$ cat src/rtl/serial_addsub_pkg.sv
// Shared types and constants for the bit-serial adder/subtractor.
package serial_addsub_pkg;

    // Controller states
    typedef enum logic [1:0] {
        IDLE = 2'd0,
        BUSY = 2'd1,
        DONE = 2'd2
    } state_e;

    // Operation select encoding on the mode input
    localparam logic MODE_ADD = 1'b0;
    localparam logic MODE_SUB = 1'b1;

endpackage

$ cat src/rtl/serial_addsub_full_adder.sv
// One-bit combinational full adder used as the serial datapath core.
module full_adder_1b (
    input  logic a,
    input  logic b,
    input  logic ci,
    output logic s,
    output logic co
);

    // Sum and majority carry of the three input bits
    always_comb begin
        s  = a ^ b ^ ci;
        co = (a & b) | (a & ci) | (b & ci);
    end

endmodule

$ cat src/rtl/serial_addsub.sv
// Bit-serial add/subtract: one result bit per clock, LSB first.
// Subtraction is a + ~b + 1, so cout doubles as the no-borrow flag.
module serial_addsub
    import serial_addsub_pkg::*;
#(
    parameter int WIDTH = 8
) (
    input  logic             clk,
    input  logic             rst_n,
    input  logic             start,
    input  logic             mode,
    input  logic             cin,
    input  logic [WIDTH-1:0] a,
    input  logic [WIDTH-1:0] b,
    output logic             ready,
    output logic             busy,
    output logic             valid,
    output logic [WIDTH-1:0] sum,
    output logic             cout,
    output logic             ovf
);

    localparam int             CW   = (WIDTH > 1) ? $clog2(WIDTH) : 1;
    localparam logic [CW-1:0]  LAST = CW'(WIDTH - 1);

    state_e            state_q, state_d;
    logic [WIDTH-1:0]  shift_a_q, shift_a_d;
    logic [WIDTH-1:0]  shift_b_q, shift_b_d;
    logic [WIDTH-1:0]  sum_q, sum_d;
    logic [CW-1:0]     count_q, count_d;
    logic              carry_q, carry_d;
    logic              cout_q, cout_d;
    logic              ovf_q, ovf_d;
    logic              valid_q, valid_d;
    logic              accept;
    logic              fa_s, fa_co;

    full_adder_1b u_fa (
        .a  (shift_a_q[0]),
        .b  (shift_b_q[0]),
        .ci (carry_q),
        .s  (fa_s),
        .co (fa_co)
    );

    // Next-state: load on accept, step one bit per cycle in BUSY, hold otherwise
    always_comb begin
        state_d   = state_q;
        shift_a_d = shift_a_q;
        shift_b_d = shift_b_q;
        sum_d     = sum_q;
        count_d   = count_q;
        carry_d   = carry_q;
        cout_d    = cout_q;
        ovf_d     = ovf_q;
        valid_d   = valid_q;
        accept    = start && (state_q != BUSY);

        if (accept) begin
            state_d   = BUSY;
            shift_a_d = a;
            shift_b_d = (mode == MODE_SUB) ? ~b : b;
            carry_d   = (mode == MODE_SUB) ? 1'b1 : cin;
            count_d   = '0;
            sum_d     = '0;
            cout_d    = 1'b0;
            ovf_d     = 1'b0;
            valid_d   = 1'b0;
        end else if (state_q == BUSY) begin
            sum_d     = {fa_s, sum_q[WIDTH-1:1]};
            shift_a_d = shift_a_q >> 1;
            shift_b_d = shift_b_q >> 1;
            carry_d   = fa_co;
            if (count_q == LAST) begin
                // carry_q is the carry into the MSB on this last step
                state_d = DONE;
                cout_d  = fa_co;
                ovf_d   = carry_q ^ fa_co;
                valid_d = 1'b1;
            end else begin
                count_d = count_q + CW'(1);
            end
        end
    end

    // State registers, cleared asynchronously so an aborted operation leaves no trace
    always_ff @(posedge clk or negedge rst_n) begin
        if (!rst_n) begin
            state_q   <= IDLE;
            shift_a_q <= '0;
            shift_b_q <= '0;
            sum_q     <= '0;
            count_q   <= '0;
            carry_q   <= 1'b0;
            cout_q    <= 1'b0;
            ovf_q     <= 1'b0;
            valid_q   <= 1'b0;
        end else begin
            state_q   <= state_d;
            shift_a_q <= shift_a_d;
            shift_b_q <= shift_b_d;
            sum_q     <= sum_d;
            count_q   <= count_d;
            carry_q   <= carry_d;
            cout_q    <= cout_d;
            ovf_q     <= ovf_d;
            valid_q   <= valid_d;
        end
    end

    assign ready = (state_q != BUSY);
    assign busy  = (state_q == BUSY);
    assign valid = valid_q;
    assign sum   = sum_q;
    assign cout  = cout_q;
    assign ovf   = ovf_q;

endmodule

$ cat config.mk
export PLATFORM = asap7
export DESIGN_NAME = serial_addsub
export DESIGN_NICKNAME = d
export VERILOG_FILES = /design/src/rtl/serial_addsub_pkg.sv /design/src/rtl/serial_addsub_full_adder.sv /design/src/rtl/serial_addsub.sv
export SDC_FILE = /design/constraint.sdc
export NUM_CORES = 1
export LEC_CHECK = 0
export BUFFER_PORTS_ARGS = -buffer_cell BUFx2_ASAP7_75t_R
export CORE_MARGIN = 1
export CORE_UTILIZATION = 40
export CORNER = TC
export DETAILED_ROUTE_END_ITERATION = 10
export PLACE_DENSITY = 0.66
export SLEW_MARGIN = 20
export SYNTH_ARGS = -nofsm -noshare
export SYNTH_HDL_FRONTEND = slang
export SYNTH_SLANG_ARGS = --single-unit
$ cat constraint.sdc
# times in ps, capacitances in fF
create_clock -name clk -period 480 [get_ports clk]
set_input_delay 48 -clock clk [delete_from_list [all_inputs] [get_ports clk]]
set_output_delay 48 -clock clk [all_outputs]
set_load 1 [all_outputs]
# After elaboration in Yosys (flattened, before gate mapping)
# Index checks and enable logic that the tools add are counted.
# W data, S select, Z words.
# totals
reg_bits,33
elab_cells,53
# classes
mux,25
bitwise_logic,9
n_eq_ne,4
n_reduce_logical,5
n_addsub,1
# op_table
cell,count
$mux W8,7
$mux W1,12
$mux W3,3
$not A8 Y8,1
$mux W2,3
$reduce_and A2 Y1,2
$reduce_bool A2 Y1,2
$add A3 B1 Y3 const B,1
$and A1 B1 Y1,3
$eq A3 B3 Y1 const B,1
$xor A1 B1 Y1,3
$eq A2 B1 Y1 const B,1
$ne A2 B1 Y1 const B,1
$ne A2 B2 Y1 const B,1
$or A1 B1 Y1,2
$logic_and A1 B1 Y1,1

# Longest topological paths before layout
# Gate-level depths: netlist of the first run.
# depth
depth_word,7
mapped_depth,6
ltp_nobuf,5

# By module
# A second synthesis of the first run with hierarchy kept.
# unflattened
hier_cells,165
hier_area_um2,24.596
# modules_own_cells
mod,n_inst,area_per_inst_um2,cells_each,seq_area_each_um2
serial_addsub,1,24.247,162,12.131
full_adder_1b,1,0.350,3,0.000

# Worst setup path before layout of the first run
# OpenSTA, ideal clock, no wires.
# synth_path
path_type,reg-to-reg
startpoint,register valid (netlist name)
endpoint,"register sum_q[1], in the netlist sum[1]"
t_arrival_ps,205.1
path_slack_ps,246.9
path_stages_with_launch,6
required_ps,452.0
period_less_slack_ps,233.1
path_cell_list,DFFASRHQNx1 > NAND2x1 > INVx2 > BUFx2 > OR3x1 > OAI21x1
# synth_rtl
element,line,source
"end signal, assigned",serial_addsub.sv:102,sum_q <= sum_d;
"end, declared",serial_addsub.sv:29,"logic [WIDTH-1:0] sum_q, sum_d;"

==> results.cfg, run 1 <==
[timing]
setup-violations-final = 0
slew_headroom_pct = 52.4
post-route-period-util_pct = 65.5
fin_crit_ps = 314
finalSetupTns_ps = 0
max_clock_freq_ghz = 3.18
rsz0062_at_grt = false
fin_ws_ps = 166
tightest_slew_ps = 152
fin_worst_skew_ps = 5.22
hold_violations = 0
slew_viol_final = 0

[clock_network]
post-cts-setup-buffers = 0
cts_root_buf = BUFx2
clkSinkCount = 32
cts.path.max_buffers = 2
htree_num_levels = 2
clk_latency_ps = 51
cts.repair.resized = 0
numCtsBuffers = 5
clkSlewWorstSetupHoldPaths_ps = 30
cts-hold-fix-buffers = 0
cts_tree = built

[route]
wl_per_cell_um = 1.50
wl_um = 407
vias = 1604
wl_m4_um = 40
ant_nets = 0
m3_length_um = 194
drt-pass1-iter-count = 2
drt-vias-per-instance = 5.90
drc = 0
dr.first_iter.drc_count = 46
wl_m2_um = 156

[synthesis]
synth_top_area_share_pct = 50.1
ys_seq_area_share_pct = 50.1
synth_top_cell_by_area = DFFASRHQNx1
avgSynthCellArea_um2 = 0.156
yosys_warnings = 1
synth-simple-area-share_pct = 11.7
synth-seq-cells = 32
syn-instance-count = 155
yosys.area_share.adder_pct = 0.842
synth_compound_area_share_pct = 24.2
synth_xor_area_share_pct = 5.29
synth_comb_area_leader = compound AO/OA/AOI/OAI gates
synthTopCellsByArea = DFFASRHQNx1, OAI22x1, OA211x2, NAND2x1, XNOR2x2
netlist_area_um2 = 24.2
ys_types = 25

[critical_path]
crit_fanout = 29
worstPathCellList = NAND2x1 > BUFx3 > BUFx2
crit_slowest_cell = DFFASRHQNx1
crit_path_end_kind = output port
cp-start-kind = flip-flop
max_stage_delay_ps = 86
critPathKind = reg2out
cp.arrival_ps = 266
worstPathRequired_ps = 432

[floorplanning]
core-area_um2 = 58.4
die_h_um = 9.78
fp-row-count = 28
start_util_pct = 41.5
dieArea_um2 = 95.7
ioPinCount = 34
die_width_um = 9.78

[final_layout]
n_antenna_cell = 0
nNetsFinal = 237
final_util_pct = 50.3
drive_gt1_share_pct = 33.3
area_growth_pct = 21.3

[pwr]
leakagePower_nw = 17.5
ir_worst_vdd_mv = 3.56
powerDensity_nw_per_um2 = 13300

[grt]
grt_first_pass_wirelength_um = 698
grt.overflow.total = 0
grt.total_usage_pct = 5.64
grt_pass1_vias = 1555
grt_max_degree = 34

[run]
drv_cap = 0

[place]
dp_hpwl_um = 278
gp_congestion = 0.503
preCtsSetupSlack_ps = 180
numPortBuffers = 33

[hold_path]
hp-class = in2async

[outcome]
status = finished clean
## report_power, final
group | switching [mW] | internal, mW
clock network | 0.0255 | 0.0216
registers | 0.0340 | 0.130
logic | 0.0954 | 0.0837
## synth_stat cells
| cell type | instances |
|---|---|
| BUFx6f | 1 |
| OAI21x1 | 8 |
| AO21x1 | 11 |
| AO32x1 | 1 |
| INVx4 | 1 |
| OR5x1 | 1 |
| OA21x2 | 2 |
| AO22x1 | 1 |
| TIEHIx1 | 1 |
| BUFx2 | 7 |
| AND2x2 | 7 |
| OAI22x1 | 9 |
| DFFASRHQNx1 | 32 |
| XOR2x2 | 1 |
| AOI21x1 | 8 |
| INVx2 | 1 |
| NAND2x1 | 13 |
| OA211x2 | 11 |
| XNOR2x2 | 7 |
| OR4x1 | 1 |
| AND3x1 | 1 |
| FAx1 | 1 |
| OR3x1 | 9 |
| INVx1 | 16 |
| BUFx3 | 4 |
## area by class of cell
class	instances	area, µm²
repair buffers	34	2.49
well taps	56	1.63
multi-input cells	92	10.2
fillers	321	29.0
clock buffers	8	0.685
inverters	18	0.846
flip-flops and latches	32	12.1
tie cells	32	1.40
## cell usage in the layout (no fill, tap or decap), types with 8 or more instances in the layout
cell,count
OR3x1,9
NAND2x1,13
TIEHIx1,32
OAI22x1,9
AO21x1,11
INVx1,16
BUFx2,40
OAI21x1,8
AOI21x1,8
DFFASRHQNx1,32
OA211x2,11
## worst max-delay path, delay by kind of cell (launching register included)
kind                   cells  cell delay (ps)
buffers and inverters      2               93
flip-flops                 1               86
AND/OR/NAND/NOR            1               32
## path summary, 6_finish.rpt
check | from | end | slack [ps] | cells past startpoint
max in group asynchronous | rst_n | sum[3] | 426 | 1
max reg2reg | valid | count_q[0] | 227 | 4
max | valid | ready | 166 | 3
min reg2reg | shift_b_q[3] | shift_b_q[2] | 53 | 1
min | rst_n | shift_a_q[1] | 14 | 1
min in group clk | a[7] | shift_a_q[7] | 24 | 2
## layer usage
| layer | track usage, % | vias to the layer above | part of all wire, % |
|---|---|---|---|
| M1 | - | 608 | - |
| M2 | 11.9 | 886 | 38 |
| M3 | 10.8 | 90 | 48 |
| M4 | 2.76 | 20 | 9.8 |
| M5 | 2.23 | 0 | 3.7 |
| M6 | 0 | 0 | 0 |
| M7 | 0 | - | 0 |
## kinds of logic (layout without fill, tap and decap cells)
logic type               Yosys count  after routing
AO/OA/AOI/OAI                     51             51
flip-flops                        32             32
AND/OR/NAND/NOR                   32             32
buffers and inverters             30             60
XOR/XNOR                           8              8
adder cells (fa/ha/maj)            1              1
other                              1             32
## flip-flops by register name, summed over array words and instances (netlist names)
register / cells
shift_b_q: 8
valid: 1
ovf: 1
state_q: 1
sum: 8
carry_q: 1
count_q: 3
shift_a_q: 8
cout: 1
## metrics by stage
stage	hold slack [ps]	instance area [µm²]	instances	power (mW)
final	13.9	29.4	272	0.390
after global routing	19.1	29.4	272	0.407
after CTS	20.0	29.4	272	0.392
after detailed placement	56.0	28.7	264	0.347
after global placement	55.5	28.7	264	0.345
after floorplan	26.8	25.6	186	0.319
No activity file was read; power rests on OpenSTA's default activity.
==> inputs of run 2 (changes only) <==
- clock period: 480 -> 320 ps (I/O delays scaled with it)
==> run 2 against run 1 <==
Against the previous run: worst setup slack worse by 140 ps; final cell count grew 0.74%; largest cell class unchanged; first-iteration DRC count rose by 11%; total power grew 52%; critical path type unchanged.
==> results.cfg, run 2 (synthesis results as in run 1) <==
[outcome]
status = finished clean

[pwr]
ir_worst_vdd_mv = 4.24
leakagePower_nw = 17.8
powerDensity_nw_per_um2 = 20000
total_power_mw = 0.592

[route]
dr.first_iter.drc_count = 51
vias = 1586
wl_um = 403
drt-pass1-iter-count = 2
wl_per_cell_um = 1.47
drc = 0
ant_nets = 0
drt-vias-per-instance = 5.79

[critical_path]
critPathKind = reg2out
crit_fanout = 27
startpoint = valid
cp.arrival_ps = 265
worstPathRequired_ps = 288
cp-start-kind = flip-flop
timing.rr.start = valid
crit_path_end_kind = output port

[clock_network]
htree_num_levels = 2
cts-hold-fix-buffers = 0
clkSinkCount = 32
numCtsBuffers = 5
cts_root_buf = BUFx2
cts_tree = built
post-cts-setup-buffers = 0
clk_latency_ps = 51
clkSlewWorstSetupHoldPaths_ps = 32
cts.path.max_buffers = 2
cts.repair.resized = 0

[timing]
setup-violations-final = 0
hold_violations = 0
fin_worst_skew_ps = 4.99
rsz0062_at_grt = false
post-route-period-util_pct = 92.8
slew_headroom_pct = 55.0
tightest_slew_ps = 144
slew_viol_final = 0
finalSetupTns_ps = 0
max_clock_freq_ghz = 3.37
fin_crit_ps = 297

[grt]
grt_first_pass_wirelength_um = 693
grt_pass1_vias = 1513
grt_max_degree = 33
grt.overflow.total = 0
grt.total_usage_pct = 5.57

[floorplanning]
fp-row-count = 28
ioPinCount = 34
die_h_um = 9.78
dieArea_um2 = 95.7
start_util_pct = 41.5
core-area_um2 = 58.4
die_width_um = 9.78

[final_layout]
final_area_um2 = 29.6
final_cell_mix = BUFx2, DFFASRHQNx1, TIEHIx1
nNetsFinal = 239
n_antenna_cell = 0
drive_gt1_share_pct = 33.9
final_common_cell = BUFx2
area_growth_pct = 22.1

[hold_path]
hp-class = in2async

[run]
drv_cap = 0

[place]
post_dp_cell_area_um2 = 28.9
gp_congestion = 0.505
dp_hpwl_um = 282
numPortBuffers = 33
-- run 2: cell count changes in the layout (fill, tap and decap cells not counted) --
cell | previous run | this run
BUFx3 | 1 | 3
BUFx10 | 0 | 1
BUFx2 | 40 | 39
INVx3 | 0 | 1
BUFx8 | 1 | 0
-- run 2: per-layer routing --
metal | part of all wire, % | wire length (µm) | global-route usage [%] | vias up
M2 | 42 | 168 | 12.7 | 866
M3 | 46 | 187 | 10.2 | 92
M4 | 8.4 | 34 | 2.64 | 16
M6 | 0 | 0 | 0 | 0
M7 | 0 | 0 | 0 | -
M5 | 3.2 | 13 | 1.92 | 0
M1 | - | - | - | 612
-- run 2: worst paths after layout --
path                           endpoint  slack [ps]  cells past startpoint
max                                busy          23                      3
min                              sum[3]         0.5                      1
max reg2reg                  count_q[0]          67                      4
min reg2reg                shift_b_q[1]          50                      1
max in group asynchronous  shift_b_q[3]         286                      1
min in group clk           shift_a_q[7]           7                      2
-- run 2: metrics by stage --
step | utilization, % | cells | hold slack (ps) | worst slack (ps)
3_3_place_gp | 49.5 | 266 | 56.2 | 68.2
3_5_place_dp | 49.5 | 266 | 56.3 | 65.2
6_report | 50.7 | 274 | 0.505 | 23.0
5_1_grt | 50.7 | 274 | 2.40 | 13.0
2_1_floorplan | - | 186 | 10.8 | 86.9
4_1_cts | 50.7 | 274 | 1.76 | 23.4
-- run 2: critical path: stages (launching register included) --
cell	delay, ps
DFFASRHQNx1	85
NAND2x1	35
INVx2	48
BUFx2	40
-- run 2: power by group --
group	switching, mW	internal (mW)	leakage (nW)
clock network	0.0399	0.0332	0.793
registers	0.0506	0.194	5.40
logic	0.145	0.129	11.6
-- run 2: layout make-up --
cell class	count	area, µm²
clock buffers	7	0.642
clock inverters	1	0.0729
fillers	325	28.8
inverters	18	0.846
multi-input cells	92	10.2
flip-flops and latches	32	12.1
well taps	56	1.63
tie cells	32	1.40
repair buffers	36	2.67
==> inputs of run 3 (changes only) <==
==> constraint.sdc (replaced) <==
# times in ps, capacitances in fF
create_clock -name clk -period 320 [get_ports clk]
set_input_delay 0 -clock clk [delete_from_list [all_inputs] [get_ports clk]]
set_output_delay 0 -clock clk [all_outputs]
set_load 1 [all_outputs]
==> run 3 against run 2 <==
Against the previous run: the flow now finishes with violations (hold timing); die area unchanged; highest routed layer unchanged; clock skew increased by 0.26 ps; worst setup slack improved by 12 ps; combinational power increased by 3%; sequential cell count unchanged; clock power decreased by 3.4%; critical path depth unchanged.
==> results.cfg, run 3 (synthesis results as in run 1) <==
[outcome]
status = finished with violations
violations = hold timing

[place]
preCtsSetupSlack_ps = 38.9
numPortBuffers = 33
gp_congestion = 0.493
dp_hpwl_um = 292
post_dp_cell_area_um2 = 29.0

[final_layout]
final_area_um2 = 31.0
n_antenna_cell = 0
fill_cells = 323
nNetsFinal = 259
area_growth_pct = 27.9
multiInputGateArea_um2 = 10.2
drive_gt1_share_pct = 39.2
final_cell_mix = BUFx2, DFFASRHQNx1, TIEHIx1
final_common_cell = BUFx2
register_area_um2 = 12.1

[pwr]
total_power_mw = 0.597
leakagePower_nw = 19.2
ir_worst_vdd_mv = 4.69
powerDensity_nw_per_um2 = 19300

[clock_network]
clkSlewWorstSetupHoldPaths_ps = 29
cts_root_buf = BUFx2
clkSinkCount = 32
cts.repair.resized = 0
htree_num_levels = 2
clk_latency_ps = 51
numCtsBuffers = 5
cts-hold-fix-buffers = 18
cts_tree = built
cts.path.max_buffers = 2
post-cts-setup-buffers = 0

[grt]
grt.overflow.total = 0
grt.total_usage_pct = 5.90
grt_first_pass_wirelength_um = 730
grt_pass1_vias = 1635
grt_max_degree = 33

[critical_path]
max_stage_delay_ps = 85
startpoint = valid
worstPathCellList = NAND2x1 > INVx2 > BUFx2
cp-start-kind = flip-flop
cp.depth = 3
timing.rr.start = valid
critPathKind = reg2out
cp.arrival_ps = 285
critPathBufInv = 2
reg2reg_to = count_q[0]
crit_path_end = busy
reg2regPathDepth = 4
crit_fanout = 27
cp_top_family = buffers and inverters
crit_slowest_cell = DFFASRHQNx1
reg2reg_slack_ps = 43
worstPathRequired_ps = 320
crit_path_end_kind = output port

[floorplanning]
die_h_um = 9.78
fp-row-count = 28
ioPinCount = 34
start_util_pct = 41.5
dieArea_um2 = 95.7
core-area_um2 = 58.4
die_width_um = 9.78

[run]
drv_cap = 0

[route]
ant_nets = 0
drt-vias-per-instance = 5.63
vias = 1650
drt-pass1-iter-count = 2
wl_per_cell_um = 1.43
drc = 0
dr.first_iter.drc_count = 42
wl_um = 420

[timing]
finalSetupTns_ps = 0
fin_worst_skew_ps = 5.24
holdWs_ps = -0.390
fin_crit_ps = 285
post-route-period-util_pct = 89.0
slew_viol_final = 0
slew_headroom_pct = 56.5
tightest_slew_ps = 139
hold_violations = 2
max_clock_freq_ghz = 3.51
setup-violations-final = 0
fin_ws_ps = 35.1
rsz0062_at_grt = false

[hold_path]
hp-class = in2async
==> run 3: how the worst min path moves through the flow <==
stage | from | to | cells past startpoint | slack (ps)
floorplan | rst_n | carry_q | 0 | -21
global placement | rst_n | sum[5] | 1 | 30
detailed placement | rst_n | sum[5] | 1 | 30
CTS | b[7] | shift_b_q[7] | 3 | 0.6
global route | a[1] | shift_a_q[1] | 5 | 2
finish | rst_n | sum[5] | 3 | -0.4
==> run 3: per-stage QoR <==
step,utilization [%],cells
finish,53.1,293
global route,53.1,293
CTS,53.0,292
detailed placement,49.6,267
global placement,49.6,267
floorplan,-,186
==> run 3: power by group <==
group / internal (mW) / leakage [nW] / switching, mW
Combinational: 0.135 / 13.0 / 0.146
Clock: 0.0320 / 0.716 / 0.0386
Sequential: 0.194 / 5.40 / 0.0509
==> run 3: metal layers <==
layer / vias up / GRT usage (%) / wire, µm
M4: 16 / 2.89 / 38
M7: - / 0 / 0
M5: 0 / 2.05 / 14
M2: 907 / 13.2 / 168
M1: 651 / - / -
M6: 0 / 0 / 0
M3: 76 / 10.9 / 198
==> run 3: worst register-to-register path, delay by kind of cell (launching register included) <==
| family | cells | stage delay (ps) |
|---|---|---|
| simple gates | 1 | 49 |
| flops | 1 | 85 |
| buf+inv | 1 | 57 |
| compound gates | 2 | 70 |
==> run 3: cell type report <==
| class | count | share of cell area [%] |
|---|---|---|
| tie | 32 | 4.52 |
| sequential | 32 | 39.1 |
| multi-input combinational | 92 | 32.9 |
| tap | 56 | 5.27 |
| timing repair buffer | 56 | 13.4 |
| inverter | 18 | 2.73 |
| clock buffer | 7 | 2.07 |
